### config.mk
export PLATFORM = ihp-sg13g2
export DESIGN_NAME = rr_index_arbiter
export DESIGN_NICKNAME = d
export VERILOG_FILES = /design/src/rtl/arb_pkg.sv /design/src/rtl/rr_priority_pick.sv /design/src/rtl/rr_index_arbiter.sv
export SDC_FILE = /design/constraint.sdc
export NUM_CORES = 1
export LEC_CHECK = 0
export ABC_CLOCK_PERIOD_IN_PS = 2590
export BUFFER_PORTS_ARGS = -buffer_cell sg13g2_buf_2
export CAP_MARGIN = 20
export CORE_UTILIZATION = 27
export CTS_BUF_LIST = sg13g2_buf_8
export DETAILED_ROUTE_END_ITERATION = 8
export GPL_TIMING_DRIVEN = 0
export SLEW_MARGIN = 20
export SYNTH_ARGS = -nofsm -noshare
export SYNTH_HDL_FRONTEND = slang
export SYNTH_SLANG_ARGS = --single-unit
### constraint.sdc
create_clock -name clk -period 2.59 [get_ports clk]
set_input_delay 0.518 -clock clk [delete_from_list [all_inputs] [get_ports clk]]
set_output_delay 0.518 -clock clk [all_outputs]
set_load 0.03 [all_outputs]
### src/rtl/arb_pkg.sv
// Shared types and fixed sizes for the round-robin index arbiter.
// The arbiter drives a 4-to-16 decoder, so the requester count and index width are fixed.
package arb_pkg;

   localparam int N_REQ = 16;
   localparam int IDX_W = 4;

   typedef enum logic [1:0] {
      IDLE  = 2'd0,
      GRANT = 2'd1,
      GAP   = 2'd2
   } arb_state_t;

endpackage

### src/rtl/rr_priority_pick.sv
// Combinational round-robin pick.
// Finds the first set request bit when scanning from ptr upward, wrapping modulo 16.
module rr_priority_pick
   import arb_pkg::*;
(
   input  logic [N_REQ-1:0] req,
   input  logic [IDX_W-1:0] ptr,
   output logic             any,
   output logic [IDX_W-1:0] idx
);

   logic [N_REQ-1:0] rot;
   logic [IDX_W-1:0] off;

   assign any = |req;

   // Rotate requests right by ptr so that bit 0 of rot is requester ptr.
   always_comb begin
      rot = '0;
      for (int i = 0; i < N_REQ; i++) begin
         rot[i] = req[IDX_W'(i) + ptr];
      end
   end

   // Lowest set bit of the rotated vector; the downward scan leaves the lowest one in off.
   always_comb begin
      off = '0;
      for (int i = N_REQ - 1; i >= 0; i--) begin
         if (rot[i]) begin
            off = IDX_W'(i);
         end
      end
   end

   // Undo the rotation; the 4-bit add wraps naturally modulo 16.
   assign idx = ptr + off;

endmodule

### src/rtl/rr_index_arbiter.sv
// Round-robin arbiter over 16 requesters with a registered winner index and enable.
// Each grant lasts a programmable dwell, and consecutive grants are separated by a
// one-cycle dead gap so the downstream one-hot decoder lines never overlap.
module rr_index_arbiter
   import arb_pkg::*;
#(
   parameter int HOLD_W = 8
)
(
   input  logic              clk,
   input  logic              rst_n,
   input  logic [N_REQ-1:0]  req,
   input  logic [HOLD_W-1:0] hold_cycles,
   input  logic              done,
   output logic [IDX_W-1:0]  grant_idx,
   output logic              grant_en
);

   arb_state_t        state;
   arb_state_t        state_nxt;
   logic [IDX_W-1:0]  ptr;
   logic [IDX_W-1:0]  ptr_nxt;
   logic [HOLD_W-1:0] cnt;
   logic [HOLD_W-1:0] cnt_nxt;
   logic [IDX_W-1:0]  idx_nxt;
   logic              en_nxt;
   logic              pick_any;
   logic [IDX_W-1:0]  pick_idx;
   logic              release_now;

   rr_priority_pick u_pick (
      .req (req),
      .ptr (ptr),
      .any (pick_any),
      .idx (pick_idx)
   );

   // The dwell is only counted down from the value latched at grant time. A latched
   // hold of 0 leaves cnt at 0, so cnt==1 can only be reached by a nonzero dwell.
   // Several causes in one cycle still produce a single release.
   assign release_now = done | ~req[grant_idx] | (cnt == HOLD_W'(1));

   // Next-state logic: arbitrate from IDLE or GAP, hold the grant until a release cause.
   always_comb begin
      state_nxt = state;
      ptr_nxt   = ptr;
      cnt_nxt   = cnt;
      idx_nxt   = grant_idx;
      en_nxt    = grant_en;
      case (state)
         IDLE, GAP: begin
            if (pick_any) begin
               state_nxt = GRANT;
               idx_nxt   = pick_idx;
               en_nxt    = 1'b1;
               cnt_nxt   = hold_cycles;
            end else begin
               state_nxt = IDLE;
               en_nxt    = 1'b0;
            end
         end
         GRANT: begin
            en_nxt = 1'b1;
            if (release_now) begin
               state_nxt = GAP;
               en_nxt    = 1'b0;
               ptr_nxt   = grant_idx + IDX_W'(1);
               cnt_nxt   = '0;
            end else if (cnt != '0) begin
               cnt_nxt = cnt - HOLD_W'(1);
            end
         end
         default: begin
            state_nxt = IDLE;
            en_nxt    = 1'b0;
         end
      endcase
   end

   // State, pointer, dwell counter and output registers; reset clears them immediately.
   always_ff @(posedge clk or negedge rst_n) begin
      if (!rst_n) begin
         state     <= IDLE;
         ptr       <= '0;
         cnt       <= '0;
         grant_idx <= '0;
         grant_en  <= 1'b0;
      end else begin
         state     <= state_nxt;
         ptr       <= ptr_nxt;
         cnt       <= cnt_nxt;
         grant_idx <= idx_nxt;
         grant_en  <= en_nxt;
      end
   end

endmodule

==> summary.md, run 1 <==
| Metric | Value |
|---|---|
| Critical path buffers and inverters | 5 |
| Global-route wire length before repair | about 16 mm |
| Unique cell type count in the Yosys netlist | 32 |
| # setup viols final | 0 |
| Max Fclk | around 410 MHz |
| Worst EP required | roughly 2600 ps |
| Largest cells by area after synthesis | mux4_1, dfrbpq_1, mux2_1, o21ai_1, xnor2_1 |
| Port Buffers | 31 |
| Max-fanout violation count | 0 |
| Slowest stage delay, CP | 240 ps |
| Reg2reg start | ptr[1]$_DFFE_PN0P_ |
| Largest net degree at the start of global routing | 9 |
| DRC Markers | 0 |
| Via density per instance | between 7 and 8 |
| HP Start | cnt[7]$_DFFE_PN0P_ |
| Site Rows | 34 |
| Congestion Overflow GR | 0 |
| Util after Layout | 31.0% |
| Dpl cell area | between 5000 and 6000 um2 |
| Largest family of logic cells by synthesized area | multiplexers |
| Slew HR | 82.7% |
| Post-synthesis compound-gate area fraction | 10.4% |
| RSZ-0062 raised after global routing | false |
| Core ar. | 16800 um2 |
| Critical path origin | ptr[1]$_DFFE_PN0P_ |
| CP max FO | 8 |
| Multiplexer share of the synthesized area | 40.1% |
| Ports | 32 |
| CP Capture Type | flop |
| Worst skew pair latency | around 140 ps |
| Area delta synth->final | 12.5% |
| Antenna Nets Post-Route | 0 |
| Placer Congestion | roughly 0.47 |
| Setup slack, reg-to-reg | around 180 ps |
| Clock slew at reported path FFs | ~30 ps |
| Simple-gate share of the synthesized area | about 15% |
| Most common cell after layout, fill and taps aside | buf_2 |
| Final Skew | 3.26 ps |
| Hold-fix buffers, CTS | 0 |
| Initial antenna violation count | 0 |
| Clk root buf | buf_8 |
| Synth Warn # | 1 |
| Die Area | 27500 um2 |
| CTS tree | built |
| Period minus WS final | between 2000 and 2500 ps |
| Hold Path Depth | 2 |
| Most frequent cells in the layout | buf_2, mux2_1, mux4_1, o21ai_1, buf_1 |
| DR vias | about 2400 |
| CP Class | reg -> reg |
| Reg2Reg Capture Point | grant_idx[3]$_DFFE_PN0P_ |
| Max Cap Viol | 0 |
| Top FF cell, synth | dfrbpq_1 |
| Gate Count Post-Synth | approximately 280 |
| Register bit total from synthesis | 19 |
| Seq/Total Area, Yosys | ~20% |
| Worst Setup EP | grant_idx[3]$_DFFE_PN0P_ |
| Hold_ws | 306 ps |
| Hold crit path type | reg -> reg |
| Crit-path leading delay family | simple AND/OR/NAND/NOR gates |
| Placed cells | roughly 330 |
| Worst R2R Path Depth | 14 |
| Levels on crit path | 14 |
| Diode count | 0 |
| First-pass iteration count of the detailed router | 4 |
| Critical-path cell list | buf_8 > buf_16 > buf_1 > inv_2 > buf_2 > mux2_1 > mux4_1 > or2_1 > nor3_1 > nand4_1 > xnor2_1 > nor3_1 > o21ai_1 > nand4_1 |
| Final net count | about 360 |
| CTS H-tree lvls | 2 |
| Critical Path Source Type | flop |
| Vert. Die Dim | around 170 um |
| Final wirelength | ~10 mm |
| Period utilisation layout | just over 90% |
| DR WL/cell | 29.9 um |
| Hold Fails Final Rpt | 0 |
| DR iter-0 viols | about 150 |
| Share of cells above drive strength 1 | ~17% |
| Placed wire-length estimate | ~8.2 mm |
| Fin. max-slew vios | 0 |
| Layout Cells excl Fill | approximately 330 |
| Vias in the first global route | around 2300 |
| Finished Cell Area | 5200 um2 |
| GRT Total Usage | under 10% |
| XOR/XNOR Fraction of Synth Area | about 5% |
| Synth Net Count | ~300 |
| Die width | 166 um |
| Critical-path top delay cell | mux2_1 |
| Synthesized area | 4620 um2 |
| Max Buffers Root-to-Sink | 2 |
| Clock sink count | 19 |
| Starting Density | 27.6% |
| Tapcells inserted | 0 |
| Worst slew pin tran | about 430 ps |
| Cts bufs inserted | 5 |
| Crit path DAT | 2420 ps |
| Mapped Avg Cell Area | around 17 um2 |
| Cell taking the most area after synthesis | mux4_1 |
| Status | finished, final reports clean |
| Share of the synthesized area in the top cell type | between 20% and 30% |
per-layer routing:
layer	routed length [um]	vias up	GRT usage [%]
Metal3	3620	102	5.98
Metal4	737	0	0.329
Metal1	-	1186	-
Metal2	5620	1088	14.0
Metal5	0	-	0
timing repair:
item / in CTS / in global routing
pin swaps: 1 / 4
gates resized for setup: 3 / 4
endpoints found under the setup margin: 4 / 2
setup buffers: 0 / 2
synthesized netlist by cell type (5+ instances only):
master,count
nor2b_1,6
nor3_1,5
mux2_1,37
dfrbpq_1,19
a22oi_1,7
o21ai_1,27
nor2_1,20
mux4_1,31
xnor2_1,13
buf_1,8
buf_8,5
or2_1,5
inv_1,21
nand3_1,6
nor4_1,7
a21oi_1,10
nand2_1,19
kinds of logic (layout without fill, tap and decap cells):
family / after synthesis / after routing
xor+xnor: 16 / 16
simple gates: 81 / 81
mux: 68 / 68
compound gates: 49 / 49
flops: 19 / 19
buf+inv: 43 / 101
worst min path at each step:
stage                               to  slack (ps)
detailed placement  cnt[7]$_DFFE_PN0P_         300
global placement    cnt[7]$_DFFE_PN0P_         300
finish              cnt[7]$_DFFE_PN0P_         310
CTS                 cnt[7]$_DFFE_PN0P_         310
global route        cnt[7]$_DFFE_PN0P_         330
floorplan           cnt[7]$_DFFE_PN0P_         270
stage by stage:
stage / setup TNS (ps) / worst slack [ps]
after global placement: 0 / 320
final: 0 / 178
after CTS: 0 / 57.8
after detailed placement: -527 / -245
after floorplan: 0 / 649
after global routing: 0 / 3.73
area by class of cell:
cell class | count | area (um2)
clock inverters | 1 | 5.44
plain buffers | 20 | 287
flip-flops and latches | 19 | 931
inverters | 23 | 132
clock buffers | 5 | 118
multi-input cells | 214 | 3270
repair buffers | 52 | 454
fillers | 1106 | 11600
flip-flops by register name, indices dropped and copies added (netlist names):
signal	count
cnt	8
grant_idx	4
ptr	4
state	2
grant_en	1
worst min-delay path, stage by stage, from the launching register on:
cell and delay [ps]:
dfrbpq_1 190, nand2_1 40, nand2_1 40
Power of run 1 is not shown: default switching activity piles up to over one toggle a cycle in this logic, so the estimate is an artifact.
==> run 2, diff against run 1 <==
ABC_CLOCK_PERIOD_IN_PS = 2200   (was 2590)
clock period = 2.2 ns   (was 2.59 ns; I/O delays follow)
==> run 2 against run 1 <==
Net effect: cell area is 9.2% higher; non-clock buffer count rose by 27; fmax rose by 11%; cell count rose by 8.1%; die area unchanged; critical path type unchanged; largest cell class unchanged.
==> summary.md, run 2 (same netlist as run 1, synthesis figures left out) <==
| Metric | Value |
|---|---|
| First-pass iteration count of the detailed router | 4 |
| Critical Path Source Type | flop |
| DRC Markers | 0 |
| Hold Fails Final Rpt | 0 |
| DR iter-0 viols | 169 |
| Die width | around 170 um |
| Most common cell after layout, fill and taps aside | buf_2 |
| Period minus WS final | approximately 2200 ps |
| Site Rows | 34 |
| Clk root buf | buf_8 |
| Clock slew at reported path FFs | roughly 20 ps |
| Max Buffers Root-to-Sink | 2 |
| Status | finished, final reports clean |
| Crit path DAT | about 2200 ps |
| CP max FO | 8 |
| Tapcells inserted | 0 |
| Biggest regs | cnt: 8 flops, grant_idx: 4 flops, ptr: 4 flops |
| Starting Density | 27.6% |
| Fin. max-slew vios | 0 |
| Final Skew | 2.76 ps |
| Area delta synth->final | 22.9% |
| Cts bufs inserted | 5 |
| Fillers | ~1100 |
| Placer Congestion | around 0.47 |
| Vias in the first global route | roughly 2400 |
| CP Capture Type | flop |
| Core ar. | roughly 17000 um2 |
| Via density per instance | roughly 7.0 |
| Final wirelength | approximately 11 mm |
| Antenna Nets Post-Route | 0 |
| Share of cells above drive strength 1 | 24.1% |
| CTS H-tree lvls | 2 |
| DR vias | between 2000 and 3000 |
| Most flops, register | cnt |
| Largest net degree at the start of global routing | 9 |
| GRT Total Usage | under 10% |
| Worst EP required | ~2200 ps |
| Final net count | between 300 and 400 |
| # setup viols final | 0 |
| Period utilisation layout | between 90 and 100% |
| Die Area | about 28000 um2 |
| Clock sink count | 19 |
| Initial antenna violation count | 0 |
| CP Class | reg -> reg |
| Diode count | 0 |
| Hold crit path type | reg -> reg |
| Most frequent cells in the layout | buf_2, buf_1, mux4_1, mux2_1, o21ai_1 |
| Vert. Die Dim | 166 um |
| Max Fclk | ~460 MHz |
| Max Cap Viol | 0 |
| DR WL/cell | 29.8 um |
| Worst skew pair latency | 140 ps |
| Slew HR | roughly nine tenths |
| Port Buffers | 31 |
| Ports | 32 |
| Global-route wire length before repair | around 16 mm |
| Placed wire-length estimate | approximately 8.2 mm |
| Worst slew pin tran | around 260 ps |
| CTS tree | built |
| Post-Route Setup TNS | 0 ps |
| Max-fanout violation count | 0 |
| Largest register FFs | 8 |
| RSZ-0062 raised after global routing | true |
| Congestion Overflow GR | 0 |
## run 2: changes by cell type in the layout (fill, tap and decap cells not counted), sizes merged
| cell | before | now |
|---|---|---|
| buf | 77 | 104 |
## run 2: timing repair
item / CTS / global route
endpoints found under the setup margin: 9 / 8
setup buffers: 7 / 22
endpoints found under the hold margin: 0 / 0
hold buffers: 0 / 0
gates resized for setup: 22 / 27
pin swaps: 10 / 20
## run 2: worst paths after layout
kind | start | to | slack [ps] | depth (start not counted)
min reg2reg | cnt[7]$_DFFE_PN0P_ | cnt[7]$_DFFE_PN0P_ | 310 | 2
max reg2reg | ptr[0]$_DFFE_PN0P_ | grant_idx[2]$_DFFE_PN0P_ | 40 | 14
max | ptr[0]$_DFFE_PN0P_ | grant_idx[2]$_DFFE_PN0P_ | 40 | 14
max in group asynchronous | rst_n | grant_idx[2]$_DFFE_PN0P_ | 1260 | 3
min in group asynchronous | rst_n | grant_idx[3]$_DFFE_PN0P_ | 630 | 2
min | cnt[7]$_DFFE_PN0P_ | cnt[7]$_DFFE_PN0P_ | 310 | 2
## run 2: routing by layer
layer   global-route usage (%)  routed length, um
Metal4                   0.181                784
Metal5                       0                  0
Metal3                    6.06               3770
Metal2                    14.6               6200
## run 2: cell type report
class	instances	area [um2]	share of cell area [%]
inverters	23	136	2.39
flip-flops and latches	19	934	16.4
clock buffers	5	118	2.08
clock inverters	1	5.44	0.0958
plain buffers	20	316	5.56
multi-input cells	214	3330	58.6
repair buffers	79	846	14.9
## run 2: worst max-delay path, stage by stage, from the launching register on
cell	delay (ps)
dfrbpq_2	200
buf_8	90
buf_16	70
buf_16	70
buf_16	70
mux2_1	180
mux4_1	210
mux2_2	180
or2_1	120
o21ai_1	120
a21o_1	150
nand4_1	120
a22oi_1	210
xnor2_1	140
o21ai_1	100
## run 2: metrics by stage
stage	area, um2	setup WS (ps)	hold WS [ps]	cells	util, %
floorplan	4620	261	271	276	-
global placement	4910	-8.25	298	307	29.2
detailed placement	5040	-635	302	326	30.1
CTS	5320	0.249	309	339	31.7
global route	5680	-73.5	333	361	33.9
finish	5680	36.4	310	361	33.9
Power of run 2 is left out for the same reason.
